### src/rtl/instr_sequencer.sv
// instr_sequencer: instruction queue plus issue FSM that turns 64-bit
// instructions into single-cycle buffer/accumulator command pulses.
// Optional feature: define INSTR_ILLEGAL_CHECK_EN to raise a sticky
// err_illegal flag when an unknown opcode is popped. Without it, unknown
// opcodes behave as NOPs and err_illegal stays 0.
//
// state     | meaning
// ----------+------------------------------------------------------------
// S_IDLE    | queue empty or just refilled; no command issued this cycle
// S_ISSUE   | pop and decode one queued instruction per cycle
// S_COMPUTE | hold state_signal=10 for C+1 cycles; pop blocked until done
module instr_sequencer #(
    parameter int ADDR_W     = 7,
    parameter int OBUF_AW    = 4,
    parameter int DATA_W     = 32,
    parameter int FIFO_DEPTH = 4
) (
    input  logic                clk,
    input  logic                rst_n,
    input  logic                instr_valid,
    input  logic [63:0]         instruction,
    output logic                instr_ready,
    output logic [ADDR_W-1:0]   inp_buf_addr,
    output logic [DATA_W-1:0]   inp_buf_data,
    output logic                inp_buf_we,
    output logic [ADDR_W-1:0]   wt_buf_addr,
    output logic [DATA_W-1:0]   wt_buf_data,
    output logic                wt_buf_we,
    output logic [OBUF_AW-1:0]  acc_to_op_buf_addr,
    output logic                acc_result_to_op_buf,
    output logic [OBUF_AW-1:0]  out_buf_addr,
    output logic                op_buffer_instr_for_sending_data,
    output logic                instr_for_accum_to_reset,
    output logic [1:0]          state_signal,
    output logic                i_mode,
    output logic                busy,
    output logic                err_illegal
);

    localparam int ENTRY_W = 5 + ADDR_W + DATA_W;
    localparam int PTR_W   = $clog2(FIFO_DEPTH);
    localparam int CNT_W   = PTR_W + 1;

    typedef enum logic [1:0] {
        S_IDLE    = 2'b00,
        S_ISSUE   = 2'b01,
        S_COMPUTE = 2'b10
    } state_t;

    state_t              state;
    logic [ENTRY_W-1:0]  fifo_mem [FIFO_DEPTH];
    logic [PTR_W-1:0]    wr_ptr;
    logic [PTR_W-1:0]    rd_ptr;
    logic [CNT_W-1:0]    count;
    logic [CNT_W-1:0]    count_next;
    logic [7:0]          cyc_left;

    logic                push;
    logic                pop;
    logic                do_issue;
    logic                stay_compute;
    logic [ENTRY_W-1:0]  head;
    logic [4:0]          head_op;
    logic [ADDR_W-1:0]   head_addr;
    logic [DATA_W-1:0]   head_data;
    logic                head_compute;

    // Instruction bits above the data field carry nothing for this block.
    generate
        if (ENTRY_W < 64) begin : g_unused
            logic unused_instr_bits;
            assign unused_instr_bits = ^instruction[63:ENTRY_W];
        end
    endgenerate

    // Handshake, issue decision and head-of-queue field extraction.
    always_comb begin
        push         = instr_valid && instr_ready;
        stay_compute = (state == S_COMPUTE) && (cyc_left != 8'd0);
        // The last compute cycle doubles as an issue slot so the next
        // command follows with no gap.
        do_issue     = (state == S_ISSUE) || ((state == S_COMPUTE) && (cyc_left == 8'd0));
        pop          = do_issue && (count != '0);
        head         = fifo_mem[rd_ptr];
        head_op      = head[4:0];
        head_addr    = head[5 +: ADDR_W];
        head_data    = head[5 + ADDR_W +: DATA_W];
        head_compute = (head_op == 5'b00001) || (head_op == 5'b00010);
        count_next   = count + CNT_W'(push) - CNT_W'(pop);
    end

    // Instruction queue: circular buffer with an occupancy counter.
    always_ff @(posedge clk or negedge rst_n) begin
        if (!rst_n) begin
            wr_ptr <= '0;
            rd_ptr <= '0;
            count  <= '0;
            for (int i = 0; i < FIFO_DEPTH; i++) begin
                fifo_mem[i] <= '0;
            end
        end else begin
            if (push) begin
                fifo_mem[wr_ptr] <= instruction[ENTRY_W-1:0];
                wr_ptr           <= wr_ptr + PTR_W'(1);
            end
            if (pop) begin
                rd_ptr <= rd_ptr + PTR_W'(1);
            end
            count <= count_next;
        end
    end

    // Sequencer FSM with registered command outputs (pulses default to 0).
    always_ff @(posedge clk or negedge rst_n) begin
        if (!rst_n) begin
            state                            <= S_IDLE;
            cyc_left                         <= 8'd0;
            instr_ready                      <= 1'b0;
            busy                             <= 1'b0;
            err_illegal                      <= 1'b0;
            state_signal                     <= 2'b00;
            i_mode                           <= 1'b0;
            inp_buf_addr                     <= '0;
            inp_buf_data                     <= '0;
            inp_buf_we                       <= 1'b0;
            wt_buf_addr                      <= '0;
            wt_buf_data                      <= '0;
            wt_buf_we                        <= 1'b0;
            acc_to_op_buf_addr               <= '0;
            acc_result_to_op_buf             <= 1'b0;
            out_buf_addr                     <= '0;
            op_buffer_instr_for_sending_data <= 1'b0;
            instr_for_accum_to_reset         <= 1'b0;
        end else begin
            state_signal                     <= 2'b00;
            i_mode                           <= 1'b0;
            inp_buf_addr                     <= '0;
            inp_buf_data                     <= '0;
            inp_buf_we                       <= 1'b0;
            wt_buf_addr                      <= '0;
            wt_buf_data                      <= '0;
            wt_buf_we                        <= 1'b0;
            acc_to_op_buf_addr               <= '0;
            acc_result_to_op_buf             <= 1'b0;
            out_buf_addr                     <= '0;
            op_buffer_instr_for_sending_data <= 1'b0;
            instr_for_accum_to_reset         <= 1'b0;

            // Ready is a registered !full, so a pop never frees a slot for a
            // push in the same cycle.
            instr_ready <= (count_next != CNT_W'(FIFO_DEPTH));
            busy        <= (count_next != '0) || (pop && head_compute) || stay_compute;

            case (state)
                S_IDLE: begin
                    if (count != '0) begin
                        state <= S_ISSUE;
                    end
                end
                S_ISSUE, S_COMPUTE: begin
                    if (stay_compute) begin
                        cyc_left     <= cyc_left - 8'd1;
                        state_signal <= 2'b10;
                        i_mode       <= i_mode;
                    end else if (!pop) begin
                        state <= S_IDLE;
                    end else begin
                        state <= (count_next != '0) ? S_ISSUE : S_IDLE;
                        case (head_op)
                            5'b00001, 5'b00010: begin
                                state        <= S_COMPUTE;
                                cyc_left     <= head_data[7:0];
                                state_signal <= 2'b10;
                                i_mode       <= head_op[1];
                            end
                            5'b00011: begin
                                state_signal         <= 2'b01;
                                acc_to_op_buf_addr   <= head_addr[OBUF_AW-1:0];
                                acc_result_to_op_buf <= 1'b1;
                            end
                            5'b00100: begin
                                state_signal <= 2'b01;
                                inp_buf_addr <= head_addr;
                                inp_buf_data <= head_data;
                                inp_buf_we   <= 1'b1;
                            end
                            5'b00101: begin
                                state_signal <= 2'b01;
                                wt_buf_addr  <= head_addr;
                                wt_buf_data  <= head_data;
                                wt_buf_we    <= 1'b1;
                            end
                            5'b00110: begin
                                out_buf_addr                     <= head_addr[OBUF_AW-1:0];
                                op_buffer_instr_for_sending_data <= 1'b1;
                            end
                            5'b00111: begin
                                instr_for_accum_to_reset <= 1'b1;
                            end
                            5'b00000, 5'b11111: begin
                            end
                            default: begin
`ifdef INSTR_ILLEGAL_CHECK_EN
                                err_illegal <= 1'b1;
`endif
                            end
                        endcase
                    end
                end
                default: begin
                    state <= S_IDLE;
                end
            endcase
        end
    end

endmodule

### config.mk
export PLATFORM = asap7
export DESIGN_NAME = instr_sequencer
export DESIGN_NICKNAME = d
export VERILOG_FILES = /design/src/rtl/instr_sequencer.sv
export SDC_FILE = /design/constraint.sdc
export NUM_CORES = 1
export LEC_CHECK = 0
export BUFFER_PORTS_ARGS = -buffer_cell BUFx3_ASAP7_75t_R
export CELL_PAD_IN_SITES_DETAIL_PLACEMENT = 1
export CELL_PAD_IN_SITES_GLOBAL_PLACEMENT = 1
export CORE_MARGIN = 1
export CORE_UTILIZATION = 35
export CORNER = TC
export CTS_BUF_LIST = BUFx8_ASAP7_75t_R
export DETAILED_ROUTE_END_ITERATION = 12
export MAX_ROUTING_LAYER = M5
export PLACE_DENSITY_LB_ADDON = 0.1
export SYNTH_ARGS = -nofsm -noshare
export SYNTH_HDL_FRONTEND = slang
export SYNTH_SLANG_ARGS = --single-unit
### constraint.sdc
# times in ps, capacitances in fF
create_clock -name clk -period 685 [get_ports clk]
set_clock_uncertainty 10 [all_clocks]
set_input_delay 137 -clock clk [delete_from_list [all_inputs] [get_ports clk]]
set_output_delay 137 -clock clk [all_outputs]
set_load 5 [all_outputs]
=== Word level (Yosys, flattened, before mapping) ===
Cells that the tools add are included.

* Register bits: 289
* Output and inout bits: 97

* Bitwise gates (word level): 2
* Magnitude comparators: 3
* Eq/ne operators: 12
* Reductions and logical operators: 22
* Add/sub/neg operators: 5
* Mux-type cells: 67

{| class="wikitable"
|+ Operators with widths
! kind !! count
|-
| 32-bit two-way mux || 8
|-
| 176-bit bitwise mux || 1
|-
| 44-bit two-way mux || 3
|-
| 44-bit binary-select mux with 2-bit select || 1
|-
| 44-bit demux with 2-bit select || 1
|-
| 7-bit two-way mux || 8
|-
| 4-bit two-way mux || 8
|-
| 1-bit two-way mux || 25
|-
| 8-bit two-way mux || 3
|-
| 5-bit by 3-bit equality test with 1-bit output, second input constant || 4
|-
| 2-bit two-way mux || 7
|-
| 5-bit by 2-bit equality test with 1-bit output, second input constant || 2
|-
| 8-bit logical NOT || 1
|-
| 2-bit case mux with 2 select lines || 2
|-
| 8-bit nonzero test || 1
|-
| 8-bit by 1-bit subtractor with 8-bit output, second input constant || 1
|-
| 3-bit greater-or-equal comparator, second input constant || 2
|-
| 1-bit logical AND || 6
|-
| 2-bit inverter with 3-bit output || 2
|-
| 3-bit nonzero test || 2
|-
| 5-bit by 1-bit equality test with 1-bit output, second input constant || 1
|-
| 2-bit by 1-bit adder with 2-bit output, second input constant || 2
|-
| 1-bit logical OR || 4
|-
| 2-bit != test, second input constant || 2
|-
| other kinds (12) || 14
|}

=== Depth between registers and ports, before layout ===
Gate-level depths: netlist of run 1.

* Depth after elaboration: 11
* Gate-level depth with buffers: 11
* Mapped depth without buffers: 11

=== Least setup slack after synthesis of run 1 ===
Ideal clock, no wire load.

* Kind: register to register
* From: register cyc_left[0]
* To: register state[0]
* Data arrival time: 405.8 ps
* Setup slack: 260.7 ps
* Required time: 666.5 ps
* Stages on the path, launching flop included: 11
* Cell sequence: DFFASRHQNx1 AND5x2 AND5x1 OA211x2 NOR2x1 NOR2x1 FAx1 AND3x1 OA21x2 AOI21x1 AO33x2

* Longest elaborated chain between the ends: 11
* Elaborated cells between the ends (all ways): 15

{| class="wikitable"
|+ Ends and longest elaborated chain
! item !! RTL line !! RTL
|-
| from (decl) || 56 || <nowiki>logic [7:0] cyc_left;</nowiki>
|-
| from (signal assigned) || 162 || <nowiki>cyc_left <= cyc_left - 8'd1;</nowiki>
|-
| from (signal assigned) || 172 || <nowiki>cyc_left <= head_data[7:0];</nowiki>
|-
| 8-bit logical NOT || 82 || <nowiki>do_issue = (state == S_ISSUE) || ((state == S_COMPUTE) && (cyc_left == 8'd0));</nowiki>
|-
| 1-bit logical AND || 82 ||
|-
| 1-bit logical OR || 82 ||
|-
| 1-bit logical AND || 83 || <nowiki>pop = do_issue && (count != '0);</nowiki>
|-
| 3-bit by 1-bit subtractor with 3-bit output || 89 || <nowiki>count_next = count + CNT_W'(push) - CNT_W'(pop);</nowiki>
|-
| 3-bit nonzero test || 168 || <nowiki>state <= (count_next != '0) ? S_ISSUE : S_IDLE;</nowiki>
|-
| 1-bit two-way mux || 168 ||
|-
| 2-bit two-way mux || 169 || <nowiki>case (head_op)</nowiki>
|-
| 2-bit two-way mux || 165 || <nowiki>end else if (!pop) begin</nowiki>
|-
| 2-bit two-way mux || 161 || <nowiki>if (stay_compute) begin</nowiki>
|-
| 2-bit case mux with 2 select lines || 154 || <nowiki>case (state)</nowiki>
|-
| to (signal assigned) || 168 ||
|-
| to (decl) || 50 || <nowiki>state_t state;</nowiki>
|}

Several ways; a longest one is shown, not always the timed one. The select of a mux whose other input is x is not followed.
A chain may end at the register's enable or synchronous reset.

=== Worst setup path after layout of run 1 ===
* From: register cyc_left[0]
* To: register wt_buf_data[8]

* Longest elaborated chain between the ends: 7
* Elaborated cells between the ends (all ways): 9

{| class="wikitable"
|+ Ends and longest elaborated chain
! item !! RTL line !! RTL
|-
| 8-bit logical NOT || 82 ||
|-
| 1-bit logical AND || 82 ||
|-
| 1-bit logical OR || 82 ||
|-
| 1-bit logical AND || 83 ||
|-
| 32-bit two-way mux || 165 ||
|-
| 32-bit two-way mux * || 161 ||
|-
| 32-bit two-way mux * || 154 ||
|-
| to (signal assigned) || 190 || <nowiki>wt_buf_data <= head_data;</nowiki>
|-
| to (decl) || 27 || <nowiki>output logic [DATA_W-1:0] wt_buf_data,</nowiki>
|}

Mark *: on every way between the ends. The rest lies on a longest branch, timed or not.

==> flow_summary.ini, run 1 <==
[run_status]
status = finished, violations left
violations = slew limit

[worst_setup_path]
max_stage_delay_ps = 77
endpoint_kind = flop
slowest_stage = AND2x4
cp-start-kind = flop
crit_type = flop to flop
critical_path_required_ps = 738
critPathMaxFanout = 79
crit_family = simple AND/OR/NAND/NOR gates
crit_buf_inv = 0
critical_path.cell_chain = AND5x2 -> AND5x1 -> OA21x2 -> OA211x2 -> AND2x4 -> AND3x2
arrival_ps = 526

[synth]
synth-main-ff-cell = DFFASRHQNx1
synth_area_um2 = 194
ys_warn_count = 1
synth_compound_area_frac = 0.168
synthXorXnorAreaFrac = 0.00496
synthSimpleGateAreaFrac = 0.189
synthDistinctLibCells = 38
avgSynthCellArea_um2 = 0.152
synth_comb_area_leader = simple AND/OR/NAND/NOR gates
async_flop_share = 1.00
synthAdderAreaFrac = 0.00105
seq_area_frac_synth = 0.565
ys_seq_elements = 289
synthCells = 1280

[placed_design]
place_area_um2 = 219
hpwl_um = 2620
gp_congestion = 0.562
dp.cells = 1804
post-place-ws_ps = 217
portBuffers = 142

[floorplanning]
fp.dieH_um = 25.5
io-pin-count = 164
die_w_um = 25.5
rows = 86
design.core.area_um2 = 545
floorplan.die_area_um2 = 653
start_util = 0.356

[clocking]
clock-sinks = 289
cts_buffer_depth = 3
ctsHoldBuffers = 0
cts-root-buf = BUFx8
insertion_delay_ps = 83
clk_pin_slew_ps = 15
ctsResizeCount = 0
postCtsSetupBuffers = 0
cts_buffers = 37
cts_tree = done
htree_levels = 2

[global_routing]
grt_max_degree = 112
grt_pass1_wl_um = 6650
grt_pass1_vias = 12000
grt_usage = 0.106
grt-ovfl-total = 0

[finish]
nNetsFinal = 1739
area_delta_synth_final_pct = 16.8
layout-drive-gt1-share = 0.193
final_area_um2 = 227
post-route-util = 0.416
n_antenna_cell = 0
final_cells = 1864

[sta]
period_share = 0.692
slew_violations = 22
tns_ps = 0
tightest_slew_ps = 331
hold_viol = 0
slew_headroom = -0.0347
fmax_mhz = 2110
period_needed_ps = 474
finalSetupViolations = 0
rsz0062_at_grt = no
worst_slack_ps = 211

[power]
ir_worst_vdd_uv = 3720
powerDensity_nw_per_um2 = 10100
leakagePower_nw = 145

[route]
drt-total-wl_um = 4350
wl_per_cell_um = 2.34
num_vias = 12300
drcViolationCount = 0
ant_nets = 0
vias_per_cell = 6.59
first_pass_iters = 4
drt_iter0_markers = 271

[hold_path]
hold_path.class = primary input to asynchronous set/reset pin

[flow_run]
maxCapViolations = 0
[synthesized netlist by cell type (all sizes together), types with 2 or more instances]
| library cell | instances | area [um^2] |
|---|---|---|
| AND2 | 12 | 1.11 |
| AND3 | 102 | 9.05 |
| AND4 | 6 | 0.612 |
| AND5 | 2 | 0.408 |
| AO21 | 220 | 19.2 |
| AO211 | 2 | 0.467 |
| AO32 | 3 | 0.350 |
| AOI21 | 2 | 0.233 |
| AOI211 | 6 | 1.05 |
| BUF | 92 | 7.30 |
| DFFASRHQN | 289 | 110 |
| INV | 152 | 6.66 |
| NAND2 | 49 | 4.29 |
| NAND3 | 3 | 0.481 |
| NOR2 | 183 | 16.0 |
| OA21 | 4 | 0.408 |
| OA211 | 48 | 5.60 |
| OAI21 | 40 | 4.67 |
| OR2 | 42 | 3.67 |
| OR3 | 6 | 0.525 |
| OR4 | 3 | 0.306 |
| XNOR2 | 5 | 0.802 |
[metrics by stage]
stage	total power [mW]	hold WS, ps
5_1_grt	2.40	49.2
6_report	2.29	53.7
4_1_cts	2.32	53.8
3_3_place_gp	1.92	62.7
2_1_floorplan	1.77	60.3
3_5_place_dp	1.93	63.0
[cells in the final DEF (no fill, tap or decap), types with 2 or more instances in the layout]
cell type	synthesis	final
OA211x2	48	48
NAND2x1	49	49
AO211x2	2	2
BUFx6f	1	6
AO21x1	220	220
DFFASRHQNx1	289	289
OR2x2	42	42
AND3x1	93	93
AO32x1	3	3
AND4x1	6	6
INVx1	151	166
AOI21x1	2	2
OAI21x1	40	40
NAND3x1	3	3
AND3x2	9	9
AND2x2	11	11
NOR2x1	183	183
XNOR2x2	5	5
BUFx10	0	2
OR3x1	6	6
OR4x1	3	3
TIEHIx1	1	289
OA21x2	4	4
BUFx3	10	147
INVx2	1	5
AOI211x1	6	6
BUFx8	0	42
[path summary, 6_finish.rpt]
check	start	end	slack [ps]	depth (start not counted)
max	cyc_left[0]	wt_buf_data[8]	211	6
min	rst_n	fifo_mem[29]	54	1
max reg2reg	cyc_left[0]	wt_buf_data[8]	211	6
min reg2reg	i_mode	i_mode	61	2
max in group asynchronous	rst_n	fifo_mem[159]	423	2
min in group clk	i_mode	i_mode	61	2
[kinds of logic after synthesis]
logic type	Yosys count
buffers and inverters	244
other	2
adders and majority gates	1
and+or+nand+nor	409
xor gates and xnor gates	6
AOI/OAI and AO/OA	329
DFF	289
[where the power goes]
group	switching (mW)	internal (mW)	total [mW]
combinational	0.597	0.470	1.07
sequential	0.143	0.701	0.844
clock	0.176	0.207	0.383
total	0.916	1.38	2.29
[sequential cells by signal (all words and copies together) (netlist names), 4 cells and up]
| name | flops |
|---|---|
| acc_to_op_buf_addr | 4 |
| cyc_left | 8 |
| fifo_mem | 176 |
| inp_buf_addr | 7 |
| inp_buf_data | 32 |
| out_buf_addr | 4 |
| wt_buf_addr | 7 |
| wt_buf_data | 32 |
[layer usage]
layer	track usage	up-vias	wire length, um
M1	-	4637	-
M2	0.191	7098	1840
M3	0.161	434	2070
M4	0.0272	114	307
M5	0.0198	0	142
M6	-	0	0
M7	-	-	0
[final cells by class]
type                            instances  area (um^2)
Multi-Input combinational cell        745         70.4
Fill cell                            3347          319
Clock buffer                           41         7.17
Tap cell                              172         5.02
Timing Repair Buffer                  156         14.3
Clock inverter                         19        0.860
Inverter                              152         6.69
Tie cell                              290         12.7
Sequential cell                       289          110
Note: power is estimated with default switching activity, not from simulation.
==> run 2: changes to the inputs <==
==> constraint.sdc (replaced) <==
# times in ps, capacitances in fF
create_clock -name clk -period 410 [get_ports clk]
set_clock_uncertainty 10 [all_clocks]
set_input_delay 82 -clock clk [delete_from_list [all_inputs] [get_ports clk]]
set_output_delay 82 -clock clk [all_outputs]
set_load 5 [all_outputs]
==> flow_summary.ini, run 2 (same netlist as run 1, synthesis figures left out) <==
[floorplanning]
floorplan.die_area_um2 = 653
rows = 86
die_w_um = 25.5
start_util = 0.356
fp.dieH_um = 25.5
io-pin-count = 164
design.core.area_um2 = 545

[clocking]
cts_buffers = 38
cts-root-buf = BUFx8
insertion_delay_ps = 84
htree_levels = 2
cts_tree = done
cts_buffer_depth = 3
clk_pin_slew_ps = 14
clock-sinks = 289

[sta]
slew_headroom = -0.00996
tns_ps = 0
worst_slack_ps = 11.9
period_share = 0.971
fmax_mhz = 2510
rsz0062_at_grt = no
hold_viol = 0
period_needed_ps = 398
slew_violations = 10
tightest_slew_ps = 323
finalSetupViolations = 0

[route]
ant_nets = 0
vias_per_cell = 6.57
drt-total-wl_um = 4370
drt_iter0_markers = 328
first_pass_iters = 3
drcViolationCount = 0
wl_per_cell_um = 2.29
num_vias = 12500

[placed_design]
dp.cells = 1836
hpwl_um = 2820
portBuffers = 142
gp_congestion = 0.588
post-place-ws_ps = -1.63

[run_status]
status = finished, violations left
violations = slew limit

[power]
pwr-share-seq = 0.354
p_clk_frac = 0.170
ir_worst_vdd_uv = 5970
swShare = 0.396
p_int_mw = 2.40
leakagePower_nw = 152
powerDensity_nw_per_um2 = 17100
comb_power_share = 0.477
switching_power_mw = 1.57

[finish]
largestRegisters = fifo_mem: 176 flops, inp_buf_data: 32 flops, wt_buf_data: 32 flops
nNetsFinal = 1778
mostFrequentLayoutCells = DFFASRHQNx1 (289), TIEHIx1 (289), AO21x1 (220)
largest_reg_flops = 176
fillers = 3385
n_antenna_cell = 0
area_delta_synth_final_pct = 19.3
layout-drive-gt1-share = 0.214
final_cells = 1910
top_register = fifo_mem

[global_routing]
grt-ovfl-total = 0
grt_pass1_vias = 11900
busiest_layer = M2
grt_max_degree = 114
use_m2 = 0.212
use_m3 = 0.144
gr-usage-m4 = 0.0266
grt_usage = 0.106
grt_pass1_wl_um = 6660

[worst_setup_path]
endpoint_kind = flop
critical_path_required_ps = 465
crit_type = flop to flop
arrival_ps = 453
r2r_cells = 11
r2r_start = cyc_left[3]
r2r_slack_ps = 12
rr_endpoint = state[0]
cp-start-kind = flop
critPathMaxFanout = 4

[flow_run]
maxCapViolations = 0

[hold_path]
hold_path.class = primary input to asynchronous set/reset pin
## run 2: cell types whose count changed in the layout (fill, tap and decap cells not counted), sizes merged
cell,before,now
BUF,197,238
INV,171,176
## run 2: area by class of cell
class | count | area (um^2) | area share
Clock inverter | 24 | 1.15 | 0.00498
Timing Repair Buffer | 194 | 18.0 | 0.0777
Sequential cell | 289 | 110 | 0.473
Clock buffer | 44 | 7.70 | 0.0333
Tie cell | 290 | 12.7 | 0.0548
Tap cell | 172 | 5.02 | 0.0217
Inverter | 152 | 6.68 | 0.0288
Multi-Input combinational cell | 745 | 70.7 | 0.306
## run 2: through the flow
step                 util  hold slack, ps  cell area [um^2]  power (mW)
finish              0.424            7.78               231        3.97
detailed placement  0.407            62.8               222        3.29
CTS                 0.423            5.41               231        3.98
global placement    0.407            62.5               222        3.27
global route        0.424            3.61               231        4.14
floorplan               -            50.8               207        2.96
## run 2: critical path, cell delays in order (launching register included)
cell	delay, ps
DFFASRHQNx1	63
AND5x2	47
AND5x2	39
OA211x2	33
BUFx3	21
INVx1	11
FAx1	25
XNOR2x2	45
AND3x1	18
OA21x2	18
AOI21x1	17
AO33x2	31
## run 2: timing repair
item,4_1_cts,5_1_grt
endpoints found under the hold margin,2,0
setup buffers,1,4
setup endpoints to repair,1,1
pin swaps,2,3
hold buffers,1,0
resized for setup,1,1
## run 2: worst max-delay path by stage
| stage | from | end | cells past startpoint |
|---|---|---|---|
| after global routing | cyc_left[1] | state[0] | 11 |
| final | cyc_left[3] | state[0] | 11 |
| after detailed placement | cyc_left[3] | state[0] | 10 |
| after global placement | cyc_left[4] | state[0] | 11 |
| after floorplan | cyc_left[1] | state[0] | 10 |
| after CTS | cyc_left[4] | state[0] | 10 |
## run 2: power groups by stage
stage	Clock (mW)	Sequential [mW]	Combinational [mW]
global route	0.720	1.42	2.00
floorplan	0	1.40	1.56
detailed placement	0	1.42	1.88
global placement	0	1.42	1.86
CTS	0.691	1.40	1.88
finish	0.674	1.40	1.89
## run 2: routing by layer
layer	share of wire	routed length, um
M6	0	0
M4	0.081	352
M3	0.43	1880
M2	0.46	2010
M5	0.030	131
M7	0	0
==> run 3: changes to the inputs <==
--- a/config.mk
+++ b/config.mk
@@ -15,6 +15,7 @@
 export DETAILED_ROUTE_END_ITERATION = 12
 export MAX_ROUTING_LAYER = M5
 export PLACE_DENSITY_LB_ADDON = 0.1
+export RECOVER_POWER = 50
 export SYNTH_ARGS = -nofsm -noshare
 export SYNTH_HDL_FRONTEND = slang
 export SYNTH_SLANG_ARGS = --single-unit
==> flow_summary.ini, run 3 (same netlist as run 1, synthesis figures left out) <==
[hold_path]
hold_path.class = primary input to asynchronous set/reset pin

[placed_design]
hpwl_um = 2820
gp_congestion = 0.588
post-place-ws_ps = -1.63
portBuffers = 142

[clocking]
cts_buffer_depth = 3
clk_pin_slew_ps = 14
cts_tree = done
cts_buffers = 38
cts-root-buf = BUFx8
insertion_delay_ps = 84
htree_levels = 2
clock-sinks = 289

[finish]
fillers = 3387
nNetsFinal = 1778
layout-drive-gt1-share = 0.214
top_register = fifo_mem
largestRegisters = fifo_mem: 176 flops, inp_buf_data: 32 flops, wt_buf_data: 32 flops
mostFrequentLayoutCells = DFFASRHQNx1 (289), TIEHIx1 (289), AO21x1 (220)
n_antenna_cell = 0
largest_reg_flops = 176
area_delta_synth_final_pct = 18.8

[run_status]
status = finished, final reports clean

[floorplanning]
floorplan.die_area_um2 = 653
fp.dieH_um = 25.5
io-pin-count = 164
rows = 86
design.core.area_um2 = 545
die_w_um = 25.5
start_util = 0.356

[power]
ir_worst_vdd_uv = 5840
leakagePower_nw = 149
powerDensity_nw_per_um2 = 17200
design_power_total_mw = 3.97

[sta]
period_needed_ps = 399
slew_headroom = 0.0184
tightest_slew_ps = 314
hold_viol = 0
slew_violations = 0
period_share = 0.973
finalSetupViolations = 0
worst_slack_ps = 11.0
rsz0062_at_grt = no
fmax_mhz = 2510

[worst_setup_path]
crit_type = flop to flop
critPathMaxFanout = 4
crit_top_cell = AND5x2
critical_path_required_ps = 465
slowest_stage = DFFASRHQNx1
crit_buf_inv = 2
arrival_ps = 454
endpoint_kind = flop
max_stage_delay_ps = 63
critical_path.cell_chain = AND5x2 -> AND5x2 -> OA211x2 -> BUFx3 -> INVx1 -> FAx1 -> XNOR2x2 -> AND3x1 -> OA21x2 -> AOI21x1 -> AO33x2
cp-start-kind = flop
crit_family = simple AND/OR/NAND/NOR gates

[route]
drcViolationCount = 0
wl_per_cell_um = 2.29
drt_iter0_markers = 337
ant_nets = 0
vias_per_cell = 6.57
first_pass_iters = 4
num_vias = 12500
drt-total-wl_um = 4370

[global_routing]
grt_max_degree = 114
grt_pass1_vias = 11900
grt-ovfl-total = 0
grt_usage = 0.106
grt_pass1_wl_um = 6660

[flow_run]
maxCapViolations = 0
## run 3: cell type report
cell class                 count  area (um^2)  share of cell area
clock buffer                  44         7.70              0.0334
clock inverter                24         1.15             0.00500
inverter                     152         6.68              0.0290
multi-input combinational    745         70.7               0.307
sequential                   289          110               0.475
tap                          172         5.02              0.0218
tie                          290         12.7              0.0550
timing repair buffer         194         17.1              0.0740
## run 3: where the power goes
group          switching (mW)  internal, mW  leakage, nW
sequential              0.231          1.17         46.8
clock                   0.301         0.373         11.3
combinational            1.04         0.852         91.0
total                    1.57          2.40          149
## run 3: metrics by stage
stage / setup TNS (ps) / area [um^2] / std cells / hold slack, ps / util
3_5_place_dp: -1.63 / 222 / 1836 / 62.8 / 0.407
2_1_floorplan: -11.0 / 207 / 1568 / 50.8 / -
3_3_place_gp: 0 / 222 / 1836 / 62.5 / 0.407
5_1_grt: 0 / 231 / 1910 / 3.61 / 0.423
4_1_cts: 0 / 231 / 1906 / 5.41 / 0.423
6_report: 0 / 231 / 1910 / 7.88 / 0.423
## run 3: what timing repair did
item                                   4_1_cts  5_1_grt
gates resized for setup                      1        1
pin swaps                                    2        3
hold buffers                                 1        0
setup endpoints to repair                    1        1
setup buffers                                1        4
endpoints found under the hold margin        2        0
## run 3: routing by layer
| metal | GRT usage | wire (um) | part of all wire | vias up |
|---|---|---|---|---|
| M7 | - | 0 | 0 | - |
| M6 | - | 0 | 0 | 0 |
| M5 | 0.0189 | 130 | 0.030 | 0 |
| M4 | 0.0266 | 357 | 0.082 | 124 |
| M3 | 0.144 | 1880 | 0.43 | 527 |
| M2 | 0.212 | 2010 | 0.46 | 7176 |
| M1 | - | - | - | 4722 |
## run 3: final timing paths
kind                                 start            end  slack [ps]  depth (start not counted)
min in group clk           instruction[12]   fifo_mem[56]          11                          2
max in group asynchronous            rst_n   fifo_mem[46]         148                          3
hold reg to reg              fifo_mem[138]  fifo_mem[138]          62                          2
setup / recovery               cyc_left[3]       state[0]          11                         11
hold / removal                       rst_n   fifo_mem[26]           8                          2
setup reg to reg               cyc_left[3]       state[0]          11                         11
